### src/rtl/led_matrix_scanner.sv
// Column-scanned ROWS x COLS LED matrix driver with per-column blanking,
// double-buffered frame loading and configurable pin polarity.
module led_matrix_scanner #(
  parameter int ROWS           = 8,
  parameter int COLS           = 8,
  parameter int DWELL_CYCLES   = 1000,
  parameter int BLANK_CYCLES   = 2,
  parameter bit ROW_ACTIVE_LOW = 1'b1,
  parameter bit COL_ACTIVE_LOW = 1'b0
) (
  input  logic                                  clk,
  input  logic                                  rst,
  input  logic                                  ena,
  input  logic [ROWS*COLS-1:0]                  cells,
  input  logic                                  frame_load,
  output logic                                  load_pending,
  output logic [ROWS-1:0]                       rows,
  output logic [COLS-1:0]                       cols,
  output logic [((COLS>1)?$clog2(COLS):1)-1:0]  col_index,
  output logic                                  frame_done
);

  localparam int unsigned CW      = (COLS > 1) ? $clog2(COLS) : 1;
  localparam int unsigned NCELL   = ROWS * COLS;
  localparam int unsigned CNT_MAX = (DWELL_CYCLES > BLANK_CYCLES) ? DWELL_CYCLES : BLANK_CYCLES;
  localparam int unsigned CNTW    = $clog2(CNT_MAX + 1);

  localparam logic [CNTW-1:0] DWELL_LAST = CNTW'(DWELL_CYCLES - 1);
  localparam logic [CNTW-1:0] BLANK_LAST = CNTW'((BLANK_CYCLES > 0) ? BLANK_CYCLES - 1 : 0);
  localparam logic [CW-1:0]   COL_LAST   = CW'(COLS - 1);
  localparam logic [ROWS-1:0] ROWS_OFF   = {ROWS{ROW_ACTIVE_LOW}};
  localparam logic [COLS-1:0] COLS_OFF   = {COLS{COL_ACTIVE_LOW}};

  if (ROWS < 1 || ROWS > 32 || COLS < 1 || COLS > 32) begin : g_bad_dims
    $error("led_matrix_scanner: ROWS and COLS must be in 1..32");
  end
  if (DWELL_CYCLES < 1) begin : g_bad_dwell
    $error("led_matrix_scanner: DWELL_CYCLES must be >= 1");
  end
  if (BLANK_CYCLES < 0) begin : g_bad_blank
    $error("led_matrix_scanner: BLANK_CYCLES must be >= 0");
  end

  typedef enum logic [1:0] {IDLE, BLANK, DRIVE} state_e;

  state_e           state_q, state_d;
  logic [CNTW-1:0]  cnt_q, cnt_d;
  logic [CW-1:0]    col_q, col_d;
  logic [NCELL-1:0] disp_q, disp_d;
  logic [NCELL-1:0] shadow_q, shadow_d;
  logic             pend_q, pend_d;
  logic [ROWS-1:0]  rows_q, rows_d;
  logic [COLS-1:0]  cols_q, cols_d;
  logic             fdone_q, fdone_d;

  logic             boundary;
  logic             wrap;
  logic [ROWS-1:0]  col_bits;
  logic [COLS-1:0]  col_onehot;

  always_ff @(posedge clk) begin
    if (rst) begin
      state_q  <= IDLE;
      cnt_q    <= '0;
      col_q    <= '0;
      disp_q   <= '0;
      shadow_q <= '0;
      pend_q   <= 1'b0;
      rows_q   <= ROWS_OFF;
      cols_q   <= COLS_OFF;
      fdone_q  <= 1'b0;
    end else begin
      state_q  <= state_d;
      cnt_q    <= cnt_d;
      col_q    <= col_d;
      disp_q   <= disp_d;
      shadow_q <= shadow_d;
      pend_q   <= pend_d;
      rows_q   <= rows_d;
      cols_q   <= cols_d;
      fdone_q  <= fdone_d;
    end
  end

  always_comb begin
    state_d    = state_q;
    cnt_d      = cnt_q;
    col_d      = col_q;
    disp_d     = disp_q;
    shadow_d   = shadow_q;
    pend_d     = pend_q;
    rows_d     = ROWS_OFF;
    cols_d     = COLS_OFF;
    fdone_d    = 1'b0;
    boundary   = 1'b0;
    wrap       = 1'b0;
    col_bits   = '0;
    col_onehot = '0;

    // Scan sequencing; the edge that starts the column-0 slot is the frame boundary
    if (!ena) begin
      state_d = IDLE;
      cnt_d   = '0;
      col_d   = '0;
    end else begin
      unique case (state_q)
        IDLE: begin
          boundary = 1'b1;
          cnt_d    = '0;
          col_d    = '0;
          state_d  = (BLANK_CYCLES == 0) ? DRIVE : BLANK;
        end
        BLANK: begin
          if (cnt_q == BLANK_LAST) begin
            state_d = DRIVE;
            cnt_d   = '0;
          end else begin
            cnt_d = cnt_q + CNTW'(1);
          end
        end
        DRIVE: begin
          if (cnt_q == DWELL_LAST) begin
            cnt_d   = '0;
            state_d = (BLANK_CYCLES == 0) ? DRIVE : BLANK;
            if (col_q == COL_LAST) begin
              col_d    = '0;
              boundary = 1'b1;
              wrap     = 1'b1;
            end else begin
              col_d = col_q + CW'(1);
            end
          end else begin
            cnt_d = cnt_q + CNTW'(1);
          end
        end
        default: state_d = IDLE;
      endcase
    end

    // Display buffer only changes at a boundary, so a column never mixes two frames
    if (frame_load) begin
      shadow_d = cells;
      if (boundary) begin
        disp_d = cells;
        pend_d = 1'b0;
      end else begin
        pend_d = 1'b1;
      end
    end else if (boundary && pend_q) begin
      disp_d = shadow_q;
      pend_d = 1'b0;
    end

    fdone_d = wrap;

    for (int c = 0; c < COLS; c++) begin
      col_onehot[c] = (col_d == CW'(c));
      for (int r = 0; r < ROWS; r++) begin
        if (col_d == CW'(c)) col_bits[r] = disp_d[r*COLS + c];
      end
    end

    if (state_d == DRIVE) begin
      rows_d = col_bits ^ ROWS_OFF;
      cols_d = col_onehot ^ COLS_OFF;
    end
  end

  assign load_pending = pend_q;
  assign rows         = rows_q;
  assign cols         = cols_q;
  assign col_index    = col_q;
  assign frame_done   = fdone_q;

endmodule

### config.mk
export PLATFORM = asap7
export DESIGN_NAME = led_matrix_scanner
export DESIGN_NICKNAME = d
export VERILOG_FILES = /design/src/rtl/led_matrix_scanner.sv
export SDC_FILE = /design/constraint.sdc
export NUM_CORES = 1
export LEC_CHECK = 0
export ABC_AREA = 1
export BUFFER_PORTS_ARGS = -buffer_cell BUFx2_ASAP7_75t_R
export CAP_MARGIN = 20
export CORE_ASPECT_RATIO = 0.9
export CORE_MARGIN = 1
export CORE_UTILIZATION = 50
export CORNER = TC
export CTS_CLUSTER_DIAMETER = 25
export CTS_CLUSTER_SIZE = 24
export DETAILED_ROUTE_END_ITERATION = 8
export PLACE_DENSITY = 0.7
export SETUP_SLACK_MARGIN = 5.0
export SLEW_MARGIN = 20
export SYNTH_ARGS = -nofsm -noshare
export SYNTH_HDL_FRONTEND = slang
export SYNTH_SLANG_ARGS = --single-unit
### constraint.sdc
# times in ps, capacitances in fF
create_clock -name clk -period 450 [get_ports clk]
set_input_delay 112.5 -clock clk [delete_from_list [all_inputs] [get_ports clk]]
set_output_delay 112.5 -clock clk [all_outputs]
set_load 2 [all_outputs]
==> flow_summary_export.csv, run 1 <==
group,metric,value,unit
status,status,"complete, no violations",
final_layout,antenna_cells,0,
yosys,ys_seq_area_share,33.51,%
sta,fin_crit,420.9,ps
clocking,cts_root_buf,"BUFx4",
sta,slew_headroom,32.17,%
sta,finalCritPeriodShare,93.53,%
pwr,p_per_area,6922,nW/um^2
drt,drcViolationCount,0,
final_layout,area_growth,9.927,%
sta,timing.hold.ws,54.50,ps
worst_setup_path,worstPathArrival,493,ps
grt,grtUsageTotal,9.896,%
worst_setup_path,critPathKind,"register to register",
final_layout,nets,1228,
worst_hold_path,hold_path.class,"primary input to register",
yosys,yosys_warnings,1,
worst_setup_path,crit_required,522,ps
yosys,synth.distinct_cells,28,
sta,timing.fmax,2.376,GHz
pwr,p_seq_share,43.8,%
die,start_util,50.83,%
placed_design,dp_cells,1257,
grt,grt_pass1_wl,4464,um
final_layout,layout_common_cells,"NOR2x1, DFFHQNx1, OAI21x1",
sta,grt_setup_unrepaired,"no",
drt,dr.pass1.iters,4,
clocking,post_cts_resized,0,
placed_design,place_congestion,0.5635,
clocking,cts_setup_buffers,0,
pwr,pwr-share-comb,16.0,%
drt,avgViaCountPerCell,7.458,
drt,detail-route-antenna-nets,0,
die,num_io_pins,89,
sta,hold_viol,0,
pwr,swShare,29.58,%
clocking,cts.clk_slew.worst_paths,21,ps
pwr,leakagePower,125.1,nW
worst_setup_path,r2r_slack,29,ps
placed_design,portBuffers,88,
worst_setup_path,cp-start-kind,"register",
die,die_w,19.65,um
pwr,p_int,0.0007507,W
yosys,avgSynthCellArea,0.1267,um^2
clocking,clockBufferDepth,2,
yosys,syn-instance-count,1106,
flow_run,max-cap-violations,0,
pwr,peakVddDrop,2779,uV
clocking,hold_buffers,0,
clocking,cts_made_buffers,17,
yosys,ys_ff_latch,161,
die,core_area,275.7,um^2
final_layout,final_cells,1289,
sta,slew_violations,0,
placed_design,placed_area,147.3,um^2
die,fp-row-count,58,
yosys,ys.flop_type,"DFFHQNx1",
drt,drt-total-wl,2820,um
worst_setup_path,cp-end-kind,"register",
placed_design,place_hpwl,1939,um
final_layout,final_util,55.87,%
clocking,insertion_delay,89,ps
final_layout,final_area,154.0,um^2
clocking,cts_tree,"done",
final_layout,drive_gt1_share,26.00,%
die,die_area,351.3,um^2
drt,num_vias,9613,
sta,clock-skew-final,6.452,ps
drt,drt_iter0_markers,222,
yosys,syn-num-nets,1174,
pwr,switchingPower,0.0003153,W
die,fp.dieH,17.88,um
pwr,clock_power_share,40.2,%
grt,grt_pass1_vias,8923,
final_layout,layout_commonest_cell,"NOR2x1",
sta,fin_setup_tns,0,ps
sta,setup_violations,0,
worst_setup_path,cp_max_fo,65,
grt,grt-ovfl-total,0,
clocking,cts_sinks,161,
grt,grt_max_degree,77,
yosys,async_flop_share,0,%
yosys,syn-cell-area,140.1,um^2
sta,tightest_slew,217.1,ps
drt,wl_per_cell,2.188,um
clocking,h-tree-depth,4,
-- synth_stat cells (17+ instances only) --
| library cell | n | area [um^2] |
|---|---|---|
| OAI21x1 | 142 | 16.56 |
| OA211x2 | 68 | 7.932 |
| AND2x2 | 33 | 2.887 |
| NOR3x1 | 23 | 3.689 |
| DFFHQNx1 | 161 | 46.95 |
| AOI21x1 | 136 | 15.86 |
| NOR2x1 | 198 | 17.32 |
| BUFx2 | 55 | 4.010 |
| BUFx3 | 17 | 1.487 |
| INVx1 | 53 | 2.318 |
| NAND2x1 | 132 | 11.55 |
| OR2x2 | 29 | 2.537 |
-- final timing paths --
path / start / endpoint / cells after the start
setup / recovery: cnt_q[4] / rows[3] / 12
hold / removal: cells[53] / shadow_q[53] / 2
setup reg to reg: cnt_q[4] / rows[3] / 12
hold reg to reg: cnt_q[4] / cnt_q[4] / 1
-- flip-flops by register name, indices dropped and copies added (netlist names) --
name	cells
cols	8
rows	8
cnt_q	10
frame_done	1
shadow_q	64
col_index	3
state_q	2
disp_q	64
load_pending	1
-- through the flow --
step	total power, W	setup slack, ps
final	0.001066	29.11
after global routing	0.001091	18.82
after CTS	0.001070	39.69
after detailed placement	0.0006525	21.49
after global placement	0.0006511	24.23
after floorplan	0.0006240	63.52
-- logic make-up (layout without fill, tap and decap cells) --
family                 Yosys count  after routing  synth area share (%)
XOR/XNOR                         1              1                0.1145
buffers and inverters          134            201                 6.389
flip-flops                     161            161                 33.51
AO/OA/AOI/OAI                  367            367                 30.34
AND/OR/NAND/NOR                443            443                 29.65
-- power groups by stage --
stage | clock [W] | combinational, W | sequential, W
2_1_floorplan | 0 | 0.000144 | 0.000480
3_3_place_gp | 0 | 0.000169 | 0.000482
4_1_cts | 0.000431 | 0.000171 | 0.000468
3_5_place_dp | 0 | 0.000171 | 0.000482
6_report | 0.000428 | 0.000171 | 0.000467
5_1_grt | 0.000443 | 0.000179 | 0.000468
-- critical path, cell delays in order, from the launching register on --
cell and delay (ps):
DFFHQNx1 66, AND2x2 34, NAND2x1 19, INVx1 17, NAND3x1 19, AOI21x1 34
BUFx24 47, AND2x2 45, OAI21x1 20, AOI21x1 23, NOR2x1 17, NAND2x1 12
OAI21x1 12
-- routing by layer --
| metal | vias to the layer above | wire (um) | track usage (%) |
|---|---|---|---|
| M7 | - | 0 | 0 |
| M5 | 0 | 55 | 2.084 |
| M4 | 59 | 207 | 2.515 |
| M1 | 3787 | - | - |
| M3 | 425 | 1360 | 19.22 |
| M6 | 0 | 0 | 0 |
| M2 | 5342 | 1197 | 24.42 |
-- final cells by class --
cell class                 instances  area, um^2
clock buffer                      21       4.651
clock inverter                    11       2.085
fill                            1487       121.7
inverter                          53       2.391
multi-input combinational        811       84.21
sequential                       161       46.96
tap                              116       3.383
timing repair buffer             116       10.34
(Power assumes the default switching activity.)
==> inputs of run 2 (changes only) <==
- CELL_PAD_IN_SITES_DETAIL_PLACEMENT: default -> 1
- CELL_PAD_IN_SITES_GLOBAL_PLACEMENT: default -> 2
- CORE_UTILIZATION: 50 -> 40
- PLACE_DENSITY: 0.7 -> default
- PLACE_DENSITY_LB_ADDON: default -> 0.1
==> run 2 against run 1 <==
Fmax up 5.7%. Worst setup slack improved by 23 ps. Sequential power hardly changed. Clock power is 3% higher. Sequential share of layout area up 0.069 points. First-iteration DRC count fell by 40%. Sequential cell count did not move. Design area decreased by 0.23%. Critical path depth grew 1. Total power is 1.4% higher. Register-to-register slack better by 23 ps. Die area up 22%. Critical endpoint unchanged.
==> flow_summary_export.csv, run 2 (synthesis gave the netlist of run 1 again) <==
group,metric,value,unit
worst_hold_path,min_to,"disp_q[5]",
final_layout,layout_common_cells,"NOR2x1, DFFHQNx1, OAI21x1",
die,start_util,40.62,%
clocking,cts_sinks,161,
placed_design,dp_cells,1273,
worst_setup_path,cp_max_fo,18,
final_layout,drive_gt1_share,26.19,%
worst_setup_path,crit_required,522,ps
worst_setup_path,cpMostUsedCell,"NOR2x1",
drt,drt-total-wl,3122,um
clocking,cts_made_buffers,17,
grt,grtUsageTotal,9.056,%
die,die_area,429.2,um^2
drt,avgViaCountPerCell,7.190,
sta,clock-skew-final,5.856,ps
sta,slew_violations,0,
drt,detail-route-antenna-nets,0,
drt,drcViolationCount,0,
flow_run,max-cap-violations,0,
clocking,hold_buffers,0,
worst_hold_path,hold_depth,3,
worst_setup_path,path_cells,"NOR2x2, NAND2x2, NOR2x1, NAND3x1, AOI21x1, NAND2x2, BUFx3, NOR2x1, OAI21x1, NOR2x1, NOR2x1, NAND2x1, OAI21x1",
grt,grt_pass1_wl,4913,um
worst_setup_path,critPathBufInv,1,
sta,tightest_slew,206.6,ps
sta,grt_setup_unrepaired,"no",
clocking,insertion_delay,87,ps
worst_setup_path,cp_top_family,"simple AND/OR/NAND/NOR gates",
worst_setup_path,r2r_start,"cnt_q[1]",
worst_setup_path,cp-end-kind,"register",
die,num_io_pins,89,
final_layout,area_growth,9.677,%
worst_hold_path,hold_path.class,"primary input to register",
pwr,p_per_area,7036,nW/um^2
clocking,cts_setup_buffers,0,
drt,wl_per_cell,2.391,um
clocking,cts.clk_slew.worst_paths,17,ps
final_layout,layout_commonest_cell,"NOR2x1",
final_layout,nets,1231,
worst_setup_path,critPathKind,"register to register",
worst_setup_path,worstPathArrival,470,ps
drt,num_vias,9390,
grt,grt_pass1_vias,9220,
die,fp-row-count,65,
die,core_area,345.0,um^2
clocking,cts_root_buf,"BUFx4",
sta,finalCritPeriodShare,88.52,%
final_layout,final_cells,1306,
clocking,post_cts_resized,0,
clocking,cts_tree,"done",
die,fp.dieH,19.76,um
grt,grt_max_degree,103,
sta,timing.fmax,2.510,GHz
sta,setup_violations,0,
worst_setup_path,reg2regPathDepth,13,
drt,dr.pass1.iters,3,
worst_setup_path,cp-start-kind,"register",
worst_setup_path,r2r_slack,52,ps
sta,hold_viol,0,
final_layout,antenna_cells,0,
placed_design,place_hpwl,2164,um
worst_setup_path,timing.rr.end,"rows[3]",
final_layout,top_regs,"disp_q: 64 flops, shadow_q: 64 flops, cnt_q: 10 flops",
clocking,h-tree-depth,4,
sta,fin_setup_tns,0,ps
grt,grt-ovfl-total,0,
sta,fin_crit,398.3,ps
status,status,"complete, no violations",
sta,slew_headroom,35.44,%
placed_design,place_congestion,0.5677,
clocking,clockBufferDepth,2,
worst_hold_path,hold_start,"cells[5]",
pwr,peakVddDrop,2652,uV
worst_setup_path,crit_path_max_incr_delay,76,ps
worst_setup_path,cpMaxStageDelayCell,"DFFHQNx1",
pwr,leakagePower,125.4,nW
drt,drt_iter0_markers,134,
die,die_w,21.73,um
placed_design,portBuffers,88,
[run 2: changes by cell type in the layout (fill, tap and decap cells not counted), sizes merged]
cell and delta:
CKINVDC -4, BUF +10, INV -3
[run 2: layer usage]
layer  track usage, %  wire, um  share of wire, %
M7                  0         0                 0
M6                  0         0                 0
M5              1.901        70               2.2
M4              2.261       121               3.9
M3              18.18      1518                49
M2              21.57      1411                45
[run 2: area by class of cell]
cell class	count	area (um^2)
clock inverters	4	0.2916
inverters	53	2.391
clock buffers	28	5.832
flip-flops and latches	161	46.96
repair buffers	119	10.19
well taps	130	3.791
fillers	2201	191.3
multi-input cells	811	84.21
[run 2: worst max-delay path by stage]
| stage | to | slack [ps] | start | cells after the start |
|---|---|---|---|---|
| CTS | rows[3] | 51 | cnt_q[1] | 13 |
| floorplan | rows[0] | 64 | ena | 11 |
| detailed placement | rows[6] | 34 | ena | 12 |
| global route | rows[3] | 31 | cnt_q[2] | 13 |
| global placement | rows[6] | 35 | ena | 12 |
| finish | rows[3] | 52 | cnt_q[1] | 13 |
[run 2: where the power goes]
| part | internal [W] | switching (W) |
|---|---|---|
| Sequential | 0.000450 | 0.0000188 |
| Combinational | 0.0000660 | 0.000104 |
| Clock | 0.000272 | 0.000170 |
| Total | 0.000788 | 0.000293 |
[run 2: stage by stage]
stage / power [W] / hold WS [ps] / setup slack [ps] / cell area [um^2] / utilization, %
after global routing: 0.001110 / 47.99 / 31.24 / 153.7 / 44.55
after floorplan: 0.0006240 / 63.74 / 63.52 / 140.1 / -
after CTS: 0.001087 / 46.80 / 50.52 / 153.2 / 44.42
after detailed placement: 0.0006523 / 67.41 / 34.34 / 147.1 / 42.65
final: 0.001081 / 55.07 / 51.66 / 153.7 / 44.55
after global placement: 0.0006516 / 66.87 / 34.58 / 147.1 / 42.65
[run 2: worst reg2reg max path, stage delays in order, from the launching register on]
cell and delay [ps]:
DFFHQNx1 76, NOR2x2 23, NAND2x2 20, NOR2x1 21, NAND3x1 18, AOI21x1 32, NAND2x2 25, BUFx3 52
NOR2x1 30, OAI21x1 26, NOR2x1 20, NOR2x1 18, NAND2x1 12, OAI21x1 12
==> inputs of run 3 (changes only) <==
- CORE_ASPECT_RATIO: 0.9 -> 1.2
==> run 3 against run 2 <==
Sequential power barely moved. Clock skew rose by 0.53 ps. Die area barely moved. Register-to-register slack got worse by 9.7 ps. Total power rose by 1.1%. Count of clock-buffer cells in the layout fell by 3. Combinational power barely moved. Final cell count rose by 1.7%. Design area rose by 0.56%. Hold slack got worse by 0.32 ps. Worst setup slack got worse by 9.7 ps. Via count rose by 0.35%.
==> flow_summary_export.csv, run 3 (synthesis gave the netlist of run 1 again) <==
group,metric,value,unit
worst_setup_path,r2r_slack,42,ps
die,core_area,344.5,um^2
sta,finalCritPeriodShare,90.68,%
sta,fin_crit,408.1,ps
clocking,post_cts_resized,0,
drt,detail-route-antenna-nets,0,
placed_design,place_hpwl,2197,um
final_layout,fill_cells,2197,
sta,hold_viol,0,
final_layout,drive_gt1_share,26.32,%
sta,slew_headroom,46.76,%
final_layout,area_growth,10.29,%
worst_setup_path,cpMaxStageDelayCell,"DFFHQNx1",
die,die_w,19.09,um
placed_design,pre_cts_ws,15.23,ps
placed_design,portBuffers,88,
drt,num_vias,9423,
sta,grt_setup_unrepaired,"no",
clocking,cts.clk_slew.worst_paths,17,ps
worst_setup_path,timing.rr.end,"rows[6]",
final_layout,nets,1233,
grt,grt_pass1_wl,4934,um
drt,avgViaCountPerCell,7.096,
sta,clock-skew-final,6.384,ps
sta,slew_violations,0,
sta,timing.fmax,2.451,GHz
drt,drt-total-wl,3163,um
worst_setup_path,cp-start-kind,"register",
die,start_util,40.68,%
worst_setup_path,crit_path_max_incr_delay,75,ps
die,fp.dieH,22.50,um
drt,wl_per_cell,2.382,um
placed_design,place_congestion,0.5429,
sta,setup_ws,41.93,ps
flow_run,max-cap-violations,0,
drt,dr.pass1.iters,3,
die,die_area,429.5,um^2
pwr,peakVddDrop,3323,uV
worst_setup_path,crit_path_start,"cnt_q[1]",
worst_setup_path,crit_end,"rows[6]",
worst_setup_path,cp-end-kind,"register",
grt,grt_max_degree,58,
grt,grt-ovfl-total,0,
sta,tightest_slew,170.4,ps
clocking,h-tree-depth,4,
clocking,cts_setup_buffers,0,
pwr,leakagePower,125.7,nW
final_layout,top_regs,"disp_q: 64 flops, shadow_q: 64 flops, cnt_q: 10 flops",
worst_setup_path,path_cells,"NOR2x2, NAND2x2, NOR2x1, NAND3x1, AOI21x1, BUFx10, AND2x2, OAI21x1, AOI21x1, NOR2x1, NAND2x1, OAI21x1",
clocking,hold_buffers,0,
worst_setup_path,r2r_start,"cnt_q[1]",
die,fp-row-count,75,
final_layout,layout_common_cells,"NOR2x1, DFFHQNx1, OAI21x1",
die,num_io_pins,89,
pwr,p_per_area,7071,nW/um^2
status,status,"complete, no violations",
worst_setup_path,crit_required,523,ps
drt,drcViolationCount,0,
worst_setup_path,reg2regPathDepth,12,
worst_setup_path,critPathKind,"register to register",
clocking,insertion_delay,88,ps
clocking,cts_tree,"done",
sta,fin_setup_tns,0,ps
final_layout,antenna_cells,0,
worst_hold_path,hold_path.class,"primary input to register",
clocking,clockBufferDepth,2,
clocking,cts_sinks,161,
worst_setup_path,cp_max_fo,57,
drt,drt_iter0_markers,91,
grt,grt_pass1_vias,9235,
sta,setup_violations,0,
final_layout,layout_commonest_cell,"NOR2x1",
worst_setup_path,worstPathArrival,481,ps
clocking,cts_made_buffers,17,
clocking,cts_root_buf,"BUFx4",
grt,grtUsageTotal,9.228,%
-- run 3: where the power goes --
group / total (W) / switching (W) / leakage [nW] / internal [W]
logic: 0.000170 / 0.000105 / 80.1 / 0.0000647
registers: 0.000468 / 0.0000185 / 36.1 / 0.000450
clock network: 0.000455 / 0.000177 / 9.45 / 0.000277
-- run 3: worst min-delay path by stage --
| stage | start | end | slack, ps | cells past startpoint |
|---|---|---|---|---|
| detailed placement | cnt_q[4] | cnt_q[4] | 67 | 1 |
| global route | cells[37] | disp_q[37] | 46 | 3 |
| floorplan | cnt_q[4] | cnt_q[4] | 64 | 1 |
| finish | cells[37] | disp_q[37] | 55 | 3 |
| CTS | cells[37] | disp_q[37] | 50 | 3 |
| global placement | cnt_q[4] | cnt_q[4] | 67 | 1 |
-- run 3: metal layers --
metal,up-vias,wire length [um],track usage [%]
M1,3797,-,-
M2,5326,1415,21.81
M3,234,1555,18.74
M4,66,116,1.844
M5,0,76,2.442
M6,0,0,0
M7,-,0,0
-- run 3: area by class of cell --
cell class              count  area [um^2]  area share [%]
well taps                 150        4.374           2.830
multi-input cells         811        84.21           54.50
flip-flops and latches    161        46.96           30.39
clock inverters             7       0.5832          0.3774
repair buffers            121        10.25           6.633
clock buffers              25        5.759           3.727
inverters                  53        2.391           1.547
-- run 3: through the flow --
step | std cells | util [%] | hold WS [ps] | area, um^2 | power [W]
after floorplan | 1106 | - | 63.74 | 140.1 | 0.0006240
after global placement | 1296 | 43.02 | 67.32 | 148.2 | 0.0006522
after detailed placement | 1296 | 43.02 | 66.76 | 148.2 | 0.0006530
after CTS | 1328 | 44.86 | 49.80 | 154.5 | 0.001101
after global routing | 1328 | 44.86 | 46.49 | 154.5 | 0.001122
final | 1328 | 44.86 | 54.75 | 154.5 | 0.001093
-- run 3: worst max-delay path, delay by kind of cell (launching register included) --
family,cells,cell delay [ps]
AO/OA/AOI/OAI,4,80
buffers and inverters,1,48
flip-flops,1,75
AND/OR/NAND/NOR,7,158
